===== config.mk =====
export PLATFORM = ihp-sg13g2
export DESIGN_NAME = cmp_arbiter
export DESIGN_NICKNAME = d
export VERILOG_FILES = /design/src/rtl/cmp_arbiter.sv
export SDC_FILE = /design/constraint.sdc
export NUM_CORES = 1
export LEC_CHECK = 0
export BUFFER_PORTS_ARGS = -buffer_cell sg13g2_buf_4
export CORE_UTILIZATION = 30
export CTS_CLUSTER_SIZE = 5
export DETAILED_ROUTE_END_ITERATION = 7
export SLEW_MARGIN = 40
export SYNTH_ARGS = -nofsm -noshare
export SYNTH_HDL_FRONTEND = slang
export SYNTH_SLANG_ARGS = --single-unit

===== constraint.sdc =====
create_clock -name clk -period 2.8 [get_ports clk]
set_input_delay 0.42 -clock clk [delete_from_list [all_inputs] [get_ports clk]]
set_output_delay 0.42 -clock clk [all_outputs]
set_load 0.05 [all_outputs]

===== src/rtl/cmp_arbiter.sv =====
// cmp_arbiter: round-robin arbiter that shares one unsigned magnitude comparator
// among NUM_REQ requesters. It grants one operand pair, lets the comparator settle
// for a cycle, registers the flags and returns them with the requester index.
//
// Ports:
//   clk, rst_n            clock, asynchronous active-low reset
//   req_valid/req_ready   per-requester request handshake (req_ready is one-hot or zero)
//   req_a/req_b           packed operands, requester i at [i*DATA_WIDTH +: DATA_WIDTH]
//   rsp_valid/rsp_ready   response handshake
//   rsp_id                index of the requester being answered
//   rsp_equal/lower/greater  registered comparison flags (exactly one set per response)
//   cmp_count             completed responses, wraps at 16 bits
module cmp_arbiter #(
    parameter int unsigned NUM_REQ    = 4,
    parameter int unsigned DATA_WIDTH = 8,
    parameter int unsigned ID_W       = $clog2(NUM_REQ)
) (
    input  logic                          clk,
    input  logic                          rst_n,
    input  logic [NUM_REQ-1:0]            req_valid,
    output logic [NUM_REQ-1:0]            req_ready,
    input  logic [NUM_REQ*DATA_WIDTH-1:0] req_a,
    input  logic [NUM_REQ*DATA_WIDTH-1:0] req_b,
    output logic                          rsp_valid,
    input  logic                          rsp_ready,
    output logic [ID_W-1:0]               rsp_id,
    output logic                          rsp_equal,
    output logic                          rsp_lower,
    output logic                          rsp_greater,
    output logic [15:0]                   cmp_count
);

    localparam int unsigned CNT_W = 16;

    typedef enum logic [1:0] {
        ST_IDLE = 2'd0,
        ST_EVAL = 2'd1,
        ST_RESP = 2'd2
    } state_t;

    state_t                  state_q, state_d;
    logic [ID_W-1:0]         ptr_q, ptr_d;
    logic [DATA_WIDTH-1:0]   op_a_q, op_a_d;
    logic [DATA_WIDTH-1:0]   op_b_q, op_b_d;
    logic [ID_W-1:0]         rsp_id_q, rsp_id_d;
    logic                    rsp_valid_q, rsp_valid_d;
    logic                    rsp_equal_q, rsp_equal_d;
    logic                    rsp_lower_q, rsp_lower_d;
    logic                    rsp_greater_q, rsp_greater_d;
    logic [CNT_W-1:0]        cmp_count_q, cmp_count_d;

    logic [DATA_WIDTH-1:0]   a_arr_c [NUM_REQ];
    logic [DATA_WIDTH-1:0]   b_arr_c [NUM_REQ];
    logic                    grant_found_c;
    logic [ID_W-1:0]         grant_id_c;
    logic [ID_W-1:0]         ptr_next_c;
    logic                    cmp_equal_c, cmp_lower_c, cmp_greater_c;

    // Unpack the flat operand buses per requester.
    always_comb begin
        for (int unsigned i = 0; i < NUM_REQ; i++) begin
            a_arr_c[i] = req_a[i*DATA_WIDTH +: DATA_WIDTH];
            b_arr_c[i] = req_b[i*DATA_WIDTH +: DATA_WIDTH];
        end
    end

    // Round-robin search: first valid requester at or after ptr, wrapping.
    always_comb begin
        int unsigned idx;
        idx           = 0;
        grant_found_c = 1'b0;
        grant_id_c    = '0;
        for (int unsigned k = 0; k < NUM_REQ; k++) begin
            idx = 32'(ptr_q) + k;
            if (idx >= NUM_REQ) begin
                idx = idx - NUM_REQ;
            end
            if (!grant_found_c && req_valid[ID_W'(idx)]) begin
                grant_found_c = 1'b1;
                grant_id_c    = ID_W'(idx);
            end
        end
        ptr_next_c = (grant_id_c == ID_W'(NUM_REQ - 1)) ? '0 : grant_id_c + ID_W'(1);
    end

    // Shared comparator, fed only from the captured operand registers.
    always_comb begin
        cmp_equal_c   = (op_a_q == op_b_q);
        cmp_lower_c   = (op_a_q <  op_b_q);
        cmp_greater_c = (op_a_q >  op_b_q);
    end

    // Grant is combinational from state and req_valid; held low while in reset.
    always_comb begin
        req_ready = '0;
        if (rst_n && (state_q == ST_IDLE) && grant_found_c) begin
            req_ready[grant_id_c] = 1'b1;
        end
    end

    // Next-state and register updates.
    always_comb begin
        state_d       = state_q;
        ptr_d         = ptr_q;
        op_a_d        = op_a_q;
        op_b_d        = op_b_q;
        rsp_id_d      = rsp_id_q;
        rsp_valid_d   = rsp_valid_q;
        rsp_equal_d   = rsp_equal_q;
        rsp_lower_d   = rsp_lower_q;
        rsp_greater_d = rsp_greater_q;
        cmp_count_d   = cmp_count_q;

        case (state_q)
            ST_IDLE: begin
                if (grant_found_c) begin
                    op_a_d   = a_arr_c[grant_id_c];
                    op_b_d   = b_arr_c[grant_id_c];
                    rsp_id_d = grant_id_c;
                    ptr_d    = ptr_next_c;
                    state_d  = ST_EVAL;
                end
            end
            ST_EVAL: begin
                rsp_equal_d   = cmp_equal_c;
                rsp_lower_d   = cmp_lower_c;
                rsp_greater_d = cmp_greater_c;
                rsp_valid_d   = 1'b1;
                state_d       = ST_RESP;
            end
            ST_RESP: begin
                if (rsp_ready) begin
                    rsp_valid_d = 1'b0;
                    cmp_count_d = cmp_count_q + CNT_W'(1);
                    state_d     = ST_IDLE;
                end
            end
            default: begin
                state_d = ST_IDLE;
            end
        endcase
    end

    // State and datapath registers.
    always_ff @(posedge clk or negedge rst_n) begin
        if (!rst_n) begin
            state_q       <= ST_IDLE;
            ptr_q         <= '0;
            op_a_q        <= '0;
            op_b_q        <= '0;
            rsp_id_q      <= '0;
            rsp_valid_q   <= 1'b0;
            rsp_equal_q   <= 1'b0;
            rsp_lower_q   <= 1'b0;
            rsp_greater_q <= 1'b0;
            cmp_count_q   <= '0;
        end else begin
            state_q       <= state_d;
            ptr_q         <= ptr_d;
            op_a_q        <= op_a_d;
            op_b_q        <= op_b_d;
            rsp_id_q      <= rsp_id_d;
            rsp_valid_q   <= rsp_valid_d;
            rsp_equal_q   <= rsp_equal_d;
            rsp_lower_q   <= rsp_lower_d;
            rsp_greater_q <= rsp_greater_d;
            cmp_count_q   <= cmp_count_d;
        end
    end

    assign rsp_valid   = rsp_valid_q;
    assign rsp_id      = rsp_id_q;
    assign rsp_equal   = rsp_equal_q;
    assign rsp_lower   = rsp_lower_q;
    assign rsp_greater = rsp_greater_q;
    assign cmp_count   = cmp_count_q;

endmodule


===== ihp-sg13g2_excerpts/config.mk =====
# Excerpt of ihp-sg13g2/config.mk
# The design's config.mk overrides what is set with ?=.
export DONT_USE_CELLS += \
sg13g2_lgcp_1 \
sg13g2_sighold \
sg13g2_slgcp_1 \
sg13g2_dfrbp_2
export MIN_ROUTING_LAYER    ?= Metal2
export MAX_ROUTING_LAYER    ?= Metal5

===== ihp-sg13g2_excerpts/tech.lef =====
# Excerpt of ihp-sg13g2/lef/sg13g2_tech.lef
LAYER Metal1
  TYPE ROUTING ;
  DIRECTION HORIZONTAL ;
  PITCH 0.42 ;
  WIDTH 0.16 ;
END Metal1
LAYER Metal2
  TYPE ROUTING ;
  DIRECTION VERTICAL ;
  PITCH 0.48 ;
  WIDTH 0.20 ;
END Metal2
LAYER Metal3
  TYPE ROUTING ;
  DIRECTION HORIZONTAL ;
  PITCH 0.42 ;
  WIDTH 0.20 ;
END Metal3
LAYER Metal4
  TYPE ROUTING ;
  DIRECTION VERTICAL ;
  PITCH 0.48 ;
  WIDTH 0.20 ;
END Metal4
LAYER Metal5
  TYPE ROUTING ;
  DIRECTION HORIZONTAL ;
  PITCH 0.42 ;
  WIDTH 0.20 ;
END Metal5
# Excerpt of ihp-sg13g2/lef/sg13g2_stdcell.lef
SITE CoreSite
  CLASS CORE ;
  SIZE 0.48 BY 3.78 ;
END CoreSite

===== ihp-sg13g2_excerpts/setRC.tcl =====
# Excerpt of ihp-sg13g2/setRC.tcl
# kohm/um and pF/um, for estimates until the routed wires are extracted.
set_layer_rc -layer Metal2 -resistance 2.53519E-03 -capacitance 1.69121E-04
set_layer_rc -layer Metal3 -resistance 1.54329E-03 -capacitance 1.82832E-04
set_layer_rc -layer Metal4 -resistance 6.31424E-04 -capacitance 1.66454E-04
set_layer_rc -layer Metal5 -resistance 6.84051E-04 -capacitance 8.57431E-05
set_wire_rc -signal -resistance 2.07259E-03 -capacitance 1.73072E-04
set_wire_rc -clock -resistance 2.48603E-03 -capacitance 1.44812E-04

===== ihp-sg13g2_excerpts/cells.lib =====
/* An excerpt, not the whole library; the values are those that the flow read. Cells: for some kinds
   of gate, the type with the most instances after synthesis of the first run. It also covers part
   of the worst setup path after synthesis of the first run. Delay tables are given for some arcs of
   that path. Of an arc's conditions, only those that set its delay on the path are kept. Everything
   else is left out. */
/* ihp-sg13g2/lib/sg13g2_stdcell_typ_1p20V_25C.lib */
library (sg13g2_stdcell_typ_1p20V_25C) {
  delay_model : table_lookup;
  capacitive_load_unit (1,pf);
  leakage_power_unit : "1pW";
  time_unit : "1ns";
  voltage_unit : "1V";
  nom_temperature : 25;
  nom_voltage : 1.2;
  operating_conditions (sg13g2_stdcell_typ_1p20V_25C) {
    process : 1;
    temperature : 25;
    voltage : 1.2;
  }
  lu_table_template (TIMING_DELAY_7x7ds1) {
    variable_1 : input_net_transition;
    variable_2 : total_output_net_capacitance;
  }
  cell (sg13g2_a21oi_1) {
    area : 9.072;
    cell_leakage_power : 114.477;
    pin (Y) {
      direction : "output";
      function : "!((A1*A2)+B1)";
      max_capacitance : 0.3;
    }
    pin (A1) {
      direction : "input";
      capacitance : 0.00301392;
    }
    pin (A2) {
      direction : "input";
      capacitance : 0.00304949;
    }
    pin (B1) {
      direction : "input";
      capacitance : 0.00287829;
    }
  }
  cell (sg13g2_a221oi_1) {
    area : 14.5152;
    pin (Y) {
      direction : "output";
      function : "!((A1*A2)+(B1*B2)+C1)";
      max_capacitance : 0.3;
      timing () {
        related_pin : "B2";
        timing_sense : negative_unate;
        timing_type : combinational;
        when : "(A1 * !A2 * B1 * !C1)";
        cell_rise (TIMING_DELAY_7x7ds1) {
          index_1 ("0.0186, 0.0966, 0.174, 0.3294, 0.6408, 1.263, 2.5074");
          index_2 ("0.001, 0.0234, 0.039, 0.0648, 0.108, 0.18, 0.3");
          values ( \
            "0.107336, 0.3069, 0.444153, 0.670791, 1.05023, 1.68157, 2.73412", \
            "0.136267, 0.33759, 0.475176, 0.70241, 1.08132, 1.71433, 2.76564", \
            "0.157489, 0.364341, 0.502094, 0.729024, 1.10886, 1.74051, 2.79396", \
            "0.190059, 0.415989, 0.55627, 0.784059, 1.16386, 1.79589, 2.8489", \
            "0.23475, 0.5061, 0.657984, 0.894278, 1.27707, 1.90975, 2.9628", \
            "0.292029, 0.639331, 0.81966, 1.08393, 1.48967, 2.13348, 3.18669", \
            "0.375875, 0.83052, 1.06028, 1.38107, 1.84952, 2.54799, 3.6347" \
          );
        }
      }
    }
    pin (A1) {
      direction : "input";
      capacitance : 0.00296655;
    }
    pin (A2) {
      direction : "input";
      capacitance : 0.00300247;
    }
    pin (B1) {
      direction : "input";
      capacitance : 0.00292453;
    }
    pin (B2) {
      direction : "input";
      capacitance : 0.00302059;
    }
    pin (C1) {
      direction : "input";
      capacitance : 0.0028559;
    }
  }
  cell (sg13g2_dfrbpq_1) {
    area : 48.9888;
    cell_leakage_power : 510.516;
    pin (Q) {
      direction : "output";
      function : "IQ";
      max_capacitance : 0.3;
    }
    pin (CLK) {
      direction : "input";
      capacitance : 0.00276968;
    }
    pin (D) {
      direction : "input";
      capacitance : 0.00141962;
    }
    pin (RESET_B) {
      direction : "input";
      capacitance : 0.00508666;
    }
    ff (IQ,IQN) {
      clear : "RESET_B'";
      clocked_on : "CLK";
      next_state : "D";
    }
  }
  cell (sg13g2_inv_1) {
    area : 5.4432;
    cell_leakage_power : 63.0032;
    pin (Y) {
      direction : "output";
      function : "!(A)";
      max_capacitance : 0.3;
    }
    pin (A) {
      direction : "input";
      capacitance : 0.00286745;
    }
  }
  cell (sg13g2_nor2_1) {
    area : 7.2576;
    pin (Y) {
      direction : "output";
      function : "!(A+B)";
      max_capacitance : 0.3;
      timing () {
        related_pin : "B";
        timing_sense : negative_unate;
        timing_type : combinational;
        cell_fall (TIMING_DELAY_7x7ds1) {
          index_1 ("0.0186, 0.0966, 0.174, 0.3294, 0.6408, 1.263, 2.5074");
          index_2 ("0.001, 0.0234, 0.039, 0.0648, 0.108, 0.18, 0.3");
          values ( \
            "0.0219387, 0.0737406, 0.108211, 0.165142, 0.260506, 0.419373, 0.68405", \
            "0.0431965, 0.119781, 0.157191, 0.215366, 0.310773, 0.469518, 0.734276", \
            "0.0545436, 0.154157, 0.198188, 0.261703, 0.359724, 0.518755, 0.783124", \
            "0.0688692, 0.205559, 0.262306, 0.339533, 0.449556, 0.615191, 0.880689", \
            "0.0873237, 0.280785, 0.358076, 0.459941, 0.597672, 0.790102, 1.0737", \
            "0.10902, 0.384406, 0.495475, 0.63532, 0.822689, 1.06863, 1.40788", \
            "0.131103, 0.515321, 0.67762, 0.882984, 1.14255, 1.48329, 1.92656" \
          );
        }
      }
    }
    pin (A) {
      direction : "input";
      capacitance : 0.00304068;
    }
    pin (B) {
      direction : "input";
      capacitance : 0.00291906;
    }
  }
  cell (sg13g2_nor2b_1) {
    area : 9.072;
    pin (Y) {
      direction : "output";
      function : "!(A+!B_N)";
      max_capacitance : 0.3;
      timing () {
        related_pin : "B_N";
        timing_sense : positive_unate;
        timing_type : combinational;
        cell_fall (TIMING_DELAY_7x7ds1) {
          index_1 ("0.0186, 0.0966, 0.174, 0.3294, 0.6408, 1.263, 2.5074");
          index_2 ("0.001, 0.0234, 0.039, 0.0648, 0.108, 0.18, 0.3");
          values ( \
            "0.0589287, 0.112919, 0.147915, 0.205441, 0.3015, 0.46138, 0.72774", \
            "0.0923238, 0.147495, 0.182569, 0.240117, 0.336242, 0.49602, 0.762228", \
            "0.113054, 0.169206, 0.204346, 0.261917, 0.358008, 0.517771, 0.78403", \
            "0.141796, 0.200574, 0.23575, 0.293502, 0.38953, 0.549345, 0.81555", \
            "0.180153, 0.243676, 0.279303, 0.336598, 0.432651, 0.592597, 0.858562", \
            "0.227179, 0.300972, 0.337455, 0.394904, 0.490573, 0.650177, 0.915576", \
            "0.280666, 0.371576, 0.412031, 0.471462, 0.567971, 0.728887, 0.994759" \
          );
        }
      }
    }
    pin (A) {
      direction : "input";
      capacitance : 0.00292348;
    }
    pin (B_N) {
      direction : "input";
      capacitance : 0.00226593;
    }
  }
  cell (sg13g2_o21ai_1) {
    area : 9.072;
    cell_leakage_power : 126.64;
    pin (Y) {
      direction : "output";
      function : "!((A1+A2)*B1)";
      max_capacitance : 0.3;
    }
    pin (A1) {
      direction : "input";
      capacitance : 0.00337155;
    }
    pin (A2) {
      direction : "input";
      capacitance : 0.0033406;
    }
    pin (B1) {
      direction : "input";
      capacitance : 0.00320963;
    }
  }
}

* After elaboration in Yosys (flattened, before gate mapping)
Index checks and enable logic that the tools add are counted.
Cells by class: $add $sub $neg 9, equal/unequal tests 6, reductions and logical operators 15, bitwise operators 1, multiplexer cells 35, magnitude comparators 13
Operators with widths (count):
- binary-select mux 8 bit (select 2 bit) | 2
- 2-to-1 mux 8 bit | 4
- 2-to-1 mux 2 bit | 11
- adder 16 x 1 -> 16 bit (second input constant) | 1
- < comparator 2 x 3 -> 1 bit (second input constant) | 5
- >= comparator 3 bit (second input constant) | 4
- 2-to-1 mux 1 bit | 10
- binary-select mux 1 bit (select 2 bit) | 4
- equality test 8 bit | 1
- greater-than comparator 8 bit | 1
- < comparator 8 bit | 1
- AND reduction 2 bit | 4
- subtractor 2 x 1 -> 2 bit (second input constant) | 4
- adder 2 x 2 -> 3 bit (second input constant) | 2
- logical AND 1 bit | 6
- one-hot mux 2 bit (3 select lines) | 1
- equality test 2 bit (second input constant) | 2
- 2-to-1 mux 4 bit | 1
- inequality test 2 bit (second input constant) | 2
- adder 2 x 1 -> 3 bit (second input constant) | 1
- >= comparator 2 x 3 -> 1 bit (second input constant) | 1
- logical NOT 1 bit | 3
- inverter 2 -> 3 bit | 1
- adder 2 x 1 -> 2 bit (second input constant) | 1
- other kinds (6) | 6
Storage, ports and cells: flip-flop bits (word level) 42

* Depth between registers and ports, before layout
Gate-level depths: netlist of the first run.
word-level depth 19, mapped depth 7, depth with buffers taken out 5

* Worst setup path before layout of the first run
Ideal clock, no wire load.
path type in2out, start point in req_valid[2], end point out req_ready[0], stages 4, path buffers 0, data arrival time 1603 ps, data required time 2380 ps, slack 777 ps, cell sequence nor2b_1 a221oi_1 nor2_1 nor4_1
On the way: word-level cells in the longest chain between the ends 17
RTL lines:
- start, declared | line 20 | input logic [NUM_REQ-1:0] req_valid,
- binary-select mux 1 bit (select 2 bit) | line 78 | if (!grant_found_c && req_valid[ID_W'(idx)]) begin
- 2-to-1 mux 1 bit (not written as such) | line 78
- 2-to-1 mux 1 bit | line 78
- logical NOT 1 bit | line 78
- logical AND 1 bit | line 78
- 2-to-1 mux 1 bit | line 78
- logical NOT 1 bit | line 78
- logical AND 1 bit | line 78
- 2-to-1 mux 1 bit | line 78
- logical NOT 1 bit | line 78
- logical AND 1 bit | line 78
- 2-to-1 mux 2 bit | line 78
- < comparator 2 x 3 -> 1 bit (not written as such) or >= comparator 2 x 1 -> 1 bit (tied branches) | line 97 | req_ready[grant_id_c] = 1'b1;
- logical AND 1 bit (not written as such) | line 97
- 2-to-1 mux 1 bit (not written as such) | line 97
- demux 1 bit (select 2 bit) | line 97
- 2-to-1 mux 4 bit (*) | line 96 | if (rst_n && (state_q == ST_IDLE) && grant_found_c) begin
- end, declared | line 21 | output logic [NUM_REQ-1:0] req_ready,
Mark *: on every way between the ends. The rest lies on a longest branch, timed or not. The select of a mux whose other input is x is not followed.

* Final worst setup path of the first run
start point in req_valid[2], end point out req_ready[2]
The elaborated chain is that of the path after synthesis.

* The excerpt's cells in the synthesized netlist of the first run
Instances and area:
- inv_1 | count 44, area of all instances 239.5 um^2
- dfrbpq_1 | count 42, area of all instances 2057.5 um^2
- a21oi_1 | count 38, area of all instances 344.7 um^2
- o21ai_1 | count 31, area of all instances 281.2 um^2
- nor2b_1 | count 11, area of all instances 99.8 um^2
- nor2_1 | count 7, area of all instances 50.8 um^2
- a221oi_1 | count 4, area of all instances 58.1 um^2
- types not in the excerpt (23) | count 159, area of all instances 1770.8 um^2
- all cells | count 336, area of all instances 4902.5 um^2

* Slew, load and delay along the worst setup path after synthesis of the first run
Ideal clock, no wire load.
Start of the path: path type in2out, arrival at the input port 0.4200 ns
Arcs:
- nor2b_1 | timing arc B_N -> Y, transitions fall -> fall, slew at the input 0.0000 ns, load 0.0083 pF, arc delay 0.0685 ns
- a221oi_1 | timing arc B2 -> Y, transitions fall -> rise, slew at the input 0.0391 ns, load 0.0117 pF, arc delay 0.2108 ns
- nor2_1 | timing arc B -> Y, transitions rise -> fall, slew at the input 0.2142 ns, load 0.0258 pF, arc delay 0.1749 ns
- nor4_1 | timing arc A -> Y, transitions fall -> rise, slew at the input 0.1254 ns, load 0.0500 pF, arc delay 0.7292 ns
End of the path: data arrival time 1.6034 ns, data required time 2.3800 ns, slack 0.7766 ns

==> results of run 1 <==
[layout by cell type, fill, tap and decap left out]
| cell | Yosys | layout |
|---|---|---|
| nand2_1 | 22 | 22 |
| buf_4 | 0 | 105 |
| mux2_1 | 2 | 2 |
| or2_1 | 2 | 2 |
| inv_1 | 44 | 50 |
| dfrbpq_1 | 42 | 42 |
| and2_1 | 6 | 6 |
| mux4_1 | 2 | 2 |
| or3_1 | 1 | 1 |
| nor2_1 | 7 | 7 |
| a21o_1 | 6 | 6 |
| nor4_1 | 6 | 6 |
| o21ai_1 | 31 | 31 |
| nand4_1 | 4 | 4 |
| and3_1 | 29 | 29 |
| xnor2_1 | 12 | 12 |
| or4_1 | 1 | 1 |
| xor2_1 | 9 | 9 |
| nand3b_1 | 1 | 1 |
| nand2b_1 | 9 | 9 |
| buf_1 | 17 | 32 |
| a221oi_1 | 4 | 4 |
| nor2b_1 | 11 | 11 |
| nor4_2 | 1 | 1 |
| nor3_1 | 4 | 4 |
| a21oi_1 | 38 | 38 |
| nand3_1 | 17 | 17 |
| nor3_2 | 2 | 2 |
| and4_1 | 4 | 4 |
| a22oi_1 | 1 | 1 |
[power by group through the flow]
stage                     Clock [mW]  Combinational (mW)  Sequential (mW)
after floorplan                    0               0.633             1.31
after global routing           0.297                1.15             1.26
after global placement             0                1.03             1.24
after detailed placement           0                1.05             1.25
final                          0.260                1.05             1.24
after CTS                      0.269                1.05             1.24
[layer usage]
| layer | share of wire | track usage | vias up |
|---|---|---|---|
| Metal1 | - | - | 1426 |
| Metal2 | 0.51 | 0.143 | 1140 |
| Metal3 | 0.48 | 0.102 | 37 |
| Metal4 | 0.016 | 0 | 0 |
| Metal5 | 0 | 0 | - |
[state kept, by name (all words and copies together), names as in the netlist]
signal	count
cmp_count	16
op_a_q	8
rsp_id	2
ptr_q	2
rsp_greater	1
rsp_equal	1
state_q	2
op_b_q	8
rsp_valid	1
rsp_lower	1
[final timing paths]
check                         startpoint  cells after the start             to
max                         req_valid[2]                      6   req_ready[2]
min                        cmp_count[15]                      1  cmp_count[15]
max reg2reg                     ptr_q[1]                      7      op_a_q[5]
min reg2reg                cmp_count[15]                      1  cmp_count[15]
max in group asynchronous          rst_n                      5      op_a_q[5]
min in group asynchronous          rst_n                      1   cmp_count[0]
[stage by stage]
| stage | std cells | setup slack [ns] | hold WS [ns] | instance area [µm²] |
|---|---|---|---|---|
| finish | 461 | 0.866 | 0.287 | 6560 |
| global route | 461 | 0.774 | 0.305 | 6560 |
| CTS | 461 | 0.852 | 0.289 | 6560 |
| detailed placement | 446 | 0.864 | 0.272 | 6400 |
| global placement | 446 | 0.899 | 0.272 | 6400 |
| floorplan | 336 | 0.777 | 0.286 | 4900 |
[worst max-delay path: stages]
cell and delay (ns):
buf_4 0.08, nor2b_1 0.15, a221oi_1 0.17, nor2_1 0.33
and4_1 0.24, buf_4 0.13
[cell families (layout without fill, tap and decap cells)]
kind of cell / Yosys count / count (layout) / share of synthesized area
compound gates: 80 / 80 / 0.157
xor+xnor: 21 / 21 / 0.0622
buf+inv: 62 / 187 / 0.0759
flops: 42 / 42 / 0.420
mux: 4 / 4 / 0.0229
simple gates: 127 / 127 / 0.262
[final cells by class]
class	instances	area, µm²
Sequential cell	42	2060
Fill cell	1013	9310
Inverter	44	240
Clock inverter	6	32.7
Timing Repair Buffer	128	1630
Clock buffer	9	131
Multi-Input combinational cell	232	2470
==> qor.txt, run 1 <==
Most frequent cell after synthesis - inv_1
Hold Buf Count CTS - 0
Slew margin rel. - 0.833
Critical Path RT - 2.38 ns
P_int - 1.70 mW
Routed WL - 11500 µm
Syn_nets - 407
Count of different cell masters after synthesis - 30
Routed WL per cell - 25.0 µm
Synthesized area - 4900 µm²
I/O pins - 97
Sw power - 838 µW
Global-route wire length before repair - 17700 µm
Critical path class - primary input to primary output
Logic pwr share - 0.412
Clock sinks - 42
DIE AREA - 26500 µm²
Clock root buffer - buf_4
Vias in the first global route - 2775
Initial antenna violation count - 0
Post-synth top area share - 0.420
Util after Layout - 0.413
Total GRT Usage - 0.0602
Post-route DRC - 0
Synth Flop Type - dfrbpq_1
Nets@finish - 528
Remaining antenna violation count - 0
Post-CTS setup buffer count - 0
Metal2 WL - 5850 µm
Status - completed
Metal3 wire len - 5490 µm
CP Data Arrival Time - 1.51 ns
Final setup violation count - 0
Post-synth top cells - inv_1 (44), dfrbpq_1 (42), a21oi_1 (38), o21ai_1 (31), and3_1 (29)
Post-Syn Instances - 336
Yosys warnings - 1
Clk slew on worst S/H paths - 0.04 ns
Initial DRC Count - 133
Clock share of power - 0.102
Die Height - 163 µm
Fin. Hold Viols - 0
Skew final - 0.00659 ns
PD cells - 388 nW/µm²
Leakage - 619 nW
Crit path time final - 1.93 ns
Maximum clock insertion buffer count - 2
Worst R2R Setup Slack - 1.21 ns
Switching share of power - 0.330
Tapcells - 0
Initial Util - 0.309
Core box area - 15900 µm²
CTS tree - done
Worst Tran Pin Value - 0.420 ns
Max-fanout violation count - 0
Max VDD drop - 2.82 mV
RSZ-0062 raised after global routing - no
Hpwl dp - 9720 µm
CP Capture Type - primary output
Layout cell share with drive strength beyond 1 - 0.234
Antenna Cells - 0
CTS Buf Count - 9
Seq/Total Area, Yosys - 0.420
Setup_tns - 0 ns
Rows - 33
Area leader, netlist - dfrbpq_1
Port buffer count - 96
PnR Total Power - 2.54 mW
Number of H-tree levels - 3
Synthesized area per cell - 14.6 µm²
Die W - 163 µm
Total gr overflow - 0
#FFs+latches synth - 42
Metal4 WL post-DR - 179 µm
Fin crit share - 0.691
Synth top area cells - dfrbpq_1 (42%), and3_1 (7.5%), a21oi_1 (7.0%)
HP Class - flip-flop to flip-flop
Sequential share of power - 0.486
Routed vias - 2603
CP Launch Type - primary input
Fmax - 517 MHz
Post_cts resized - 0
Drt pass-1 iters - 4
Max-slew violation count - 0
Clk Latency, worst-skew pair - 0.23 ns
Area Growth Syn to Fin - 33.8%
Max-cap viol count - 0
Vias per Instance - 5.65
GPL Wtd Cong - 0.556
Pin count of the biggest net entering global routing - 9
Worst-path maximum fanout - 6
(Power assumes the default switching activity.)
==> run 2: changes to the inputs <==
==> constraint.sdc (replaced) <==
create_clock -name clk -period 1.8 [get_ports clk]
set_input_delay 0.27 -clock clk [delete_from_list [all_inputs] [get_ports clk]]
set_output_delay 0.27 -clock clk [all_outputs]
set_load 0.05 [all_outputs]
==> qor.txt, run 2 (same netlist as run 1, synthesis figures left out) <==
Routed vias - 2563 (was 2603)
Port buffer count - 96 (unchanged)
CP Capture Type - primary output (unchanged)
Commonest non-fill, non-tap cell in the layout - buf_4 (unchanged)
Worst-path maximum fanout - 6 (unchanged)
P_int - 2.66 mW (was 1.70 mW)
Clock root buffer - buf_4 (unchanged)
Die Height - 163 µm (unchanged)
Routed WL per cell - 24.3 µm (was 25.0 µm)
Global-route wire length before repair - 17900 µm (was 17700 µm)
Worst R2R Setup Slack - 0.36 ns (was 1.21 ns)
Die W - 163 µm (unchanged)
Max reg flops - 16 (unchanged)
Fin crit share - 0.918
Worst r2r src - state_q[1] (was ptr_q[1])
Drt pass-1 iters - 4 (unchanged)
Skew final - 0.00514 ns (was 0.00659 ns)
Logic pwr share - 0.414 (was 0.412)
I/O pins - 97 (unchanged)
Clk Latency, worst-skew pair - 0.22 ns (was 0.23 ns)
R2R Path End - cmp_count[15] (was op_a_q[5])
CTS Buf Count - 9 (unchanged)
GPL Wtd Cong - 0.556 (about the same)
DIE AREA - 26500 µm² (unchanged)
Leakage - 623 nW (was 619 nW)
CTS tree - done (unchanged)
Number of H-tree levels - 3 (unchanged)
Worst hold start - rsp_ready (was cmp_count[15])
Crit path time final - 1.65 ns
Post-CTS setup buffer count - 0 (unchanged)
CP Launch Type - flip-flop (was primary input)
Setup WS post-layout - 0.148 ns (was 0.866 ns)
Post-route DRC - 0 (unchanged)
Routed WL - 11200 µm (was 11500 µm)
Nets@finish - 528 (unchanged)
Critical path class - flip-flop to primary output (was primary input to primary output)
Worst Tran Pin Value - 0.370 ns (was 0.420 ns)
Max-cap viol count - 0 (unchanged)
Clock share of power - 0.102 (about the same)
Fmax - 605 MHz
Worst reg-to-reg path cell count - 5 (was 7)
Sequential share of power - 0.485 (was 0.486)
HP Class - primary input to flip-flop (was flip-flop to flip-flop)
Max-fanout violation count - 0 (unchanged)
Total gr overflow - 0 (unchanged)
Vias in the first global route - 2787 (was 2775)
Area Growth Syn to Fin - 34.0% (was 33.8%)
RSZ-0062 raised after global routing - no (unchanged)
Initial Util - 0.309 (unchanged)
Max-slew violation count - 0 (unchanged)
Hold Buf Count CTS - 0 (unchanged)
Clk slew on worst S/H paths - 0.05 ns (was 0.04 ns)
Critical Path RT - 1.53 ns (was 2.38 ns)
PD cells - 603 nW/µm² (was 388 nW/µm²)
Post_cts resized - 0 (unchanged)
Sw power - 1.30 mW (was 838 µW)
Util after Layout - 0.414 (was 0.413)
Switching share of power - 0.329 (was 0.330)
Most frequent cells in the layout - buf_4 (105), inv_1 (50), dfrbpq_1 (42), a21oi_1 (38), o21ai_1 (31) (was buf_4 (105), inv_1 (50), dfrbpq_1 (42), a21oi_1 (38), buf_1 (32))
Pin count of the biggest net entering global routing - 9 (unchanged)
Dpl ws - 0.209 ns (was 0.864 ns)
Final setup violation count - 0 (unchanged)
Fin. Hold Viols - 0 (unchanged)
Antenna Cells - 0 (unchanged)
Tapcells - 0 (unchanged)
Slew margin rel. - 0.852 (was 0.833)
Max VDD drop - 19.1 mV (was 2.82 mV)
Total GRT Usage - 0.0595 (was 0.0602)
Hold Crit Depth - 2 (was 1)
Hpwl dp - 9580 µm (was 9720 µm)
CP Data Arrival Time - 1.38 ns (was 1.51 ns)
Maximum clock insertion buffer count - 2 (unchanged)
Fill count - 997 (was 1013)
Vias per Instance - 5.56 (was 5.65)
PnR Total Power - 3.96 mW (was 2.54 mW)
Rows - 33 (unchanged)
Initial antenna violation count - 0 (unchanged)
Core box area - 15900 µm² (unchanged)
Setup_tns - 0 ns (unchanged)
Hold Crit Endpoint - state_q[1] (was cmp_count[15])
Layout cell share with drive strength beyond 1 - 0.245 (was 0.234)
Initial DRC Count - 100 (was 133)
Clock sinks - 42 (unchanged)
Remaining antenna violation count - 0 (unchanged)
Status - completed (unchanged)
run 2: cell count changes in the layout (fill, tap and decap cells not counted):
| cell | previous run | this run |
|---|---|---|
| buf_1 | 32 | 28 |
| buf_2 | 0 | 4 |
| nor2_1 | 7 | 6 |
| nor2_2 | 0 | 1 |
run 2: cell type report:
cell class	count	area (µm²)	area share
multi-input combinational	232	2480	0.377
timing repair buffer	128	1630	0.249
clock inverter	6	32.7	0.00497
clock buffer	9	131	0.0199
inverter	44	240	0.0365
sequential	42	2060	0.313
run 2: worst max path at each step:
stage	end	from	slack (ns)	cells past startpoint
after floorplan	req_ready[0]	req_valid[2]	0.08	4
after CTS	req_ready[0]	ptr_q[1]	0.11	5
after global placement	req_ready[0]	req_valid[2]	0.21	6
after global routing	req_ready[0]	ptr_q[0]	0.0001	5
after detailed placement	req_ready[2]	req_valid[2]	0.21	6
final	req_ready[0]	ptr_q[0]	0.15	5
run 2: metrics by stage:
step / std cells / area (µm²) / hold slack, ns
final: 461 / 6570 / 0.202
after global routing: 461 / 6570 / 0.179
after CTS: 461 / 6570 / 0.192
after detailed placement: 446 / 6400 / 0.281
after global placement: 446 / 6400 / 0.273
after floorplan: 336 / 4900 / 0.286
run 2: metal layers:
layer | track usage | up-vias | routed length, µm
Metal1 | - | 1428 | -
Metal5 | 0 | - | 0
Metal4 | 0 | 0 | 182
Metal3 | 0.100 | 36 | 5290
Metal2 | 0.142 | 1099 | 5720
run 2: power by group through the flow:
| stage | Combinational (mW) | Sequential (mW) | Clock [mW] |
|---|---|---|---|
| global placement | 1.60 | 1.93 | 0 |
| floorplan | 0.985 | 2.04 | 0 |
| global route | 1.81 | 1.96 | 0.457 |
| CTS | 1.64 | 1.93 | 0.418 |
| finish | 1.64 | 1.92 | 0.403 |
| detailed placement | 1.64 | 1.94 | 0 |
run 2: critical path, cell delays in order (launching register included):
cell      delay (ns)
dfrbpq_1        0.24
inv_1           0.07
a221oi_1        0.30
nor2_2          0.18
nor4_1          0.19
buf_4           0.17
==> run 3: changes to the inputs <==
--- a/config.mk
+++ b/config.mk
@@ -6,9 +6,11 @@
 export NUM_CORES = 1
 export LEC_CHECK = 0
 export BUFFER_PORTS_ARGS = -buffer_cell sg13g2_buf_4
+export CORE_MARGIN = 20
 export CORE_UTILIZATION = 30
 export CTS_CLUSTER_SIZE = 5
 export DETAILED_ROUTE_END_ITERATION = 7
+export GPL_ROUTABILITY_DRIVEN = 0
 export SLEW_MARGIN = 40
 export SYNTH_ARGS = -nofsm -noshare
 export SYNTH_HDL_FRONTEND = slang
==> qor.txt, run 3 (same netlist as run 1, synthesis figures left out) <==
Status - completed (unchanged)
Initial DRC Count - 108 (was 100)
Finished Layout Cells - 463 (was 461)
Routed WL per cell - 25.2 µm (was 24.3 µm)
Die Height - 168 µm (was 163 µm)
Setup_tns - 0 ns (unchanged)
Clock sinks - 42 (unchanged)
Clk slew on worst S/H paths - 0.05 ns (about the same)
CTS Buf Count - 9 (unchanged)
Dpl ws - 0.222 ns (was 0.209 ns)
I/O pins - 97 (unchanged)
CTS tree - done (unchanged)
Global-route wire length before repair - 18300 µm (was 17900 µm)
Most frequent cells in the layout - buf_4 (105), inv_1 (50), dfrbpq_1 (42), a21oi_1 (38), o21ai_1 (31) (unchanged)
Remaining antenna violation count - 0 (unchanged)
Drt pass-1 iters - 4 (unchanged)
Routed WL - 11700 µm (was 11200 µm)
Routed vias - 2626 (was 2563)
Total GRT Usage - 0.0573 (was 0.0595)
Commonest non-fill, non-tap cell in the layout - buf_4 (unchanged)
Number of H-tree levels - 3 (unchanged)
CP Launch Type - flip-flop (unchanged)
Critical path class - flip-flop to primary output (unchanged)
Maximum clock insertion buffer count - 2 (unchanged)
Critical Path RT - 1.53 ns (about the same)
Rows - 33 (unchanged)
Post-route DRC - 0 (unchanged)
Leakage - 620 nW (was 623 nW)
Vias per Instance - 5.67 (was 5.56)
Layout cell share with drive strength beyond 1 - 0.244 (was 0.245)
Initial antenna violation count - 0 (unchanged)
Die W - 168 µm (was 163 µm)
Hold Buf Count CTS - 0 (unchanged)
PD cells - 602 nW/µm² (was 603 nW/µm²)
Clk Latency, worst-skew pair - 0.23 ns (was 0.22 ns)
Worst-path maximum fanout - 6 (unchanged)
Area Growth Syn to Fin - 34.6% (was 34.0%)
Fin. Hold Viols - 0 (unchanged)
Fin crit share - 0.909 (was 0.918)
Port buffer count - 96 (unchanged)
Vias in the first global route - 2816 (was 2787)
Metal2 WL - 5990 µm (was 5720 µm)
Nets@finish - 530 (was 528)
Pin count of the biggest net entering global routing - 9 (unchanged)
Antenna Cells - 0 (unchanged)
Hpwl dp - 10000 µm (was 9580 µm)
Util after Layout - 0.416 (was 0.414)
Max-slew violation count - 0 (unchanged)
Crit path time final - 1.64 ns (was 1.65 ns)
Final setup violation count - 0 (unchanged)
Dpl cells - 448 (was 446)
Total gr overflow - 0 (unchanged)
DIE AREA - 28200 µm² (was 26500 µm²)
Fmax - 611 MHz (was 605 MHz)
CP Capture Type - primary output (unchanged)
Max reg flops - 16 (unchanged)
Slew margin rel. - 0.874 (was 0.852)
Setup WS post-layout - 0.164 ns (was 0.148 ns)
Fill count - 1003 (was 997)
Skew final - 0.00393 ns (was 0.00514 ns)
Core box area - 15900 µm² (unchanged)
HP Class - primary input to flip-flop (unchanged)
RSZ-0062 raised after global routing - no (unchanged)
Max VDD drop - 18.0 mV (was 19.1 mV)
Initial Util - 0.309 (unchanged)
Max-fanout violation count - 0 (unchanged)
Worst Tran Pin Value - 0.317 ns (was 0.370 ns)
Post-CTS setup buffer count - 0 (unchanged)
CP Data Arrival Time - 1.37 ns (was 1.38 ns)
Tapcells - 0 (unchanged)
Metal4 WL post-DR - 120 µm (was 182 µm)
Max-cap viol count - 0 (unchanged)
Metal3 wire len - 5560 µm (was 5290 µm)
Clock root buffer - buf_4 (unchanged)
[run 3: critical path: stages, from the launching register on]
cell	delay (ns)
dfrbpq_1	0.24
inv_1	0.08
a221oi_1	0.25
nor2_1	0.21
nor4_1	0.19
buf_4	0.17
[run 3: cell type report]
| type | count | area, µm² | share of cell area |
|---|---|---|---|
| multi-input combinational | 232 | 2480 | 0.375 |
| sequential | 42 | 2060 | 0.312 |
| timing repair buffer | 130 | 1660 | 0.252 |
| inverter | 44 | 240 | 0.0363 |
| clock buffer | 9 | 131 | 0.0198 |
| clock inverter | 6 | 32.7 | 0.00495 |
[run 3: power breakdown]
part           internal (mW)  switching [mW]
sequential              1.72           0.198
clock                  0.194           0.215
combinational          0.753           0.887
total                   2.67            1.30
[run 3: worst paths after layout]
kind | startpoint | slack (ns) | depth (start not counted) | end
setup / recovery | ptr_q[0] | 0.16 | 5 | req_ready[0]
hold / removal | rsp_ready | 0.20 | 2 | state_q[1]
setup reg to reg | ptr_q[0] | 0.42 | 7 | op_b_q[2]
hold reg to reg | cmp_count[15] | 0.28 | 1 | cmp_count[15]
max in group asynchronous | rst_n | 0.93 | 4 | cmp_count[6]
min in group asynchronous | rst_n | 0.26 | 1 | cmp_count[0]
[run 3: what timing repair did]
action | CTS | global route
endpoints found under the hold margin | 0 | 0
resized for setup | 0 | 1
endpoints found under the setup margin | 0 | 1
[run 3: metrics by stage]
step | instance area [µm²] | power, mW | hold WS, ns
after detailed placement | 6430 | 3.60 | 0.274
final | 6600 | 3.97 | 0.197
after global routing | 6600 | 4.24 | 0.180
after CTS | 6600 | 4.01 | 0.188
after floorplan | 4900 | 3.03 | 0.286
after global placement | 6430 | 3.56 | 0.273
[run 3: layer usage]
| layer | global-route usage | vias to the layer above | share of wire |
|---|---|---|---|
| Metal5 | 0 | - | 0 |
| Metal3 | 0.0974 | 31 | 0.48 |
| Metal2 | 0.136 | 1166 | 0.51 |
| Metal4 | 0 | 0 | 0.010 |
| Metal1 | - | 1429 | - |
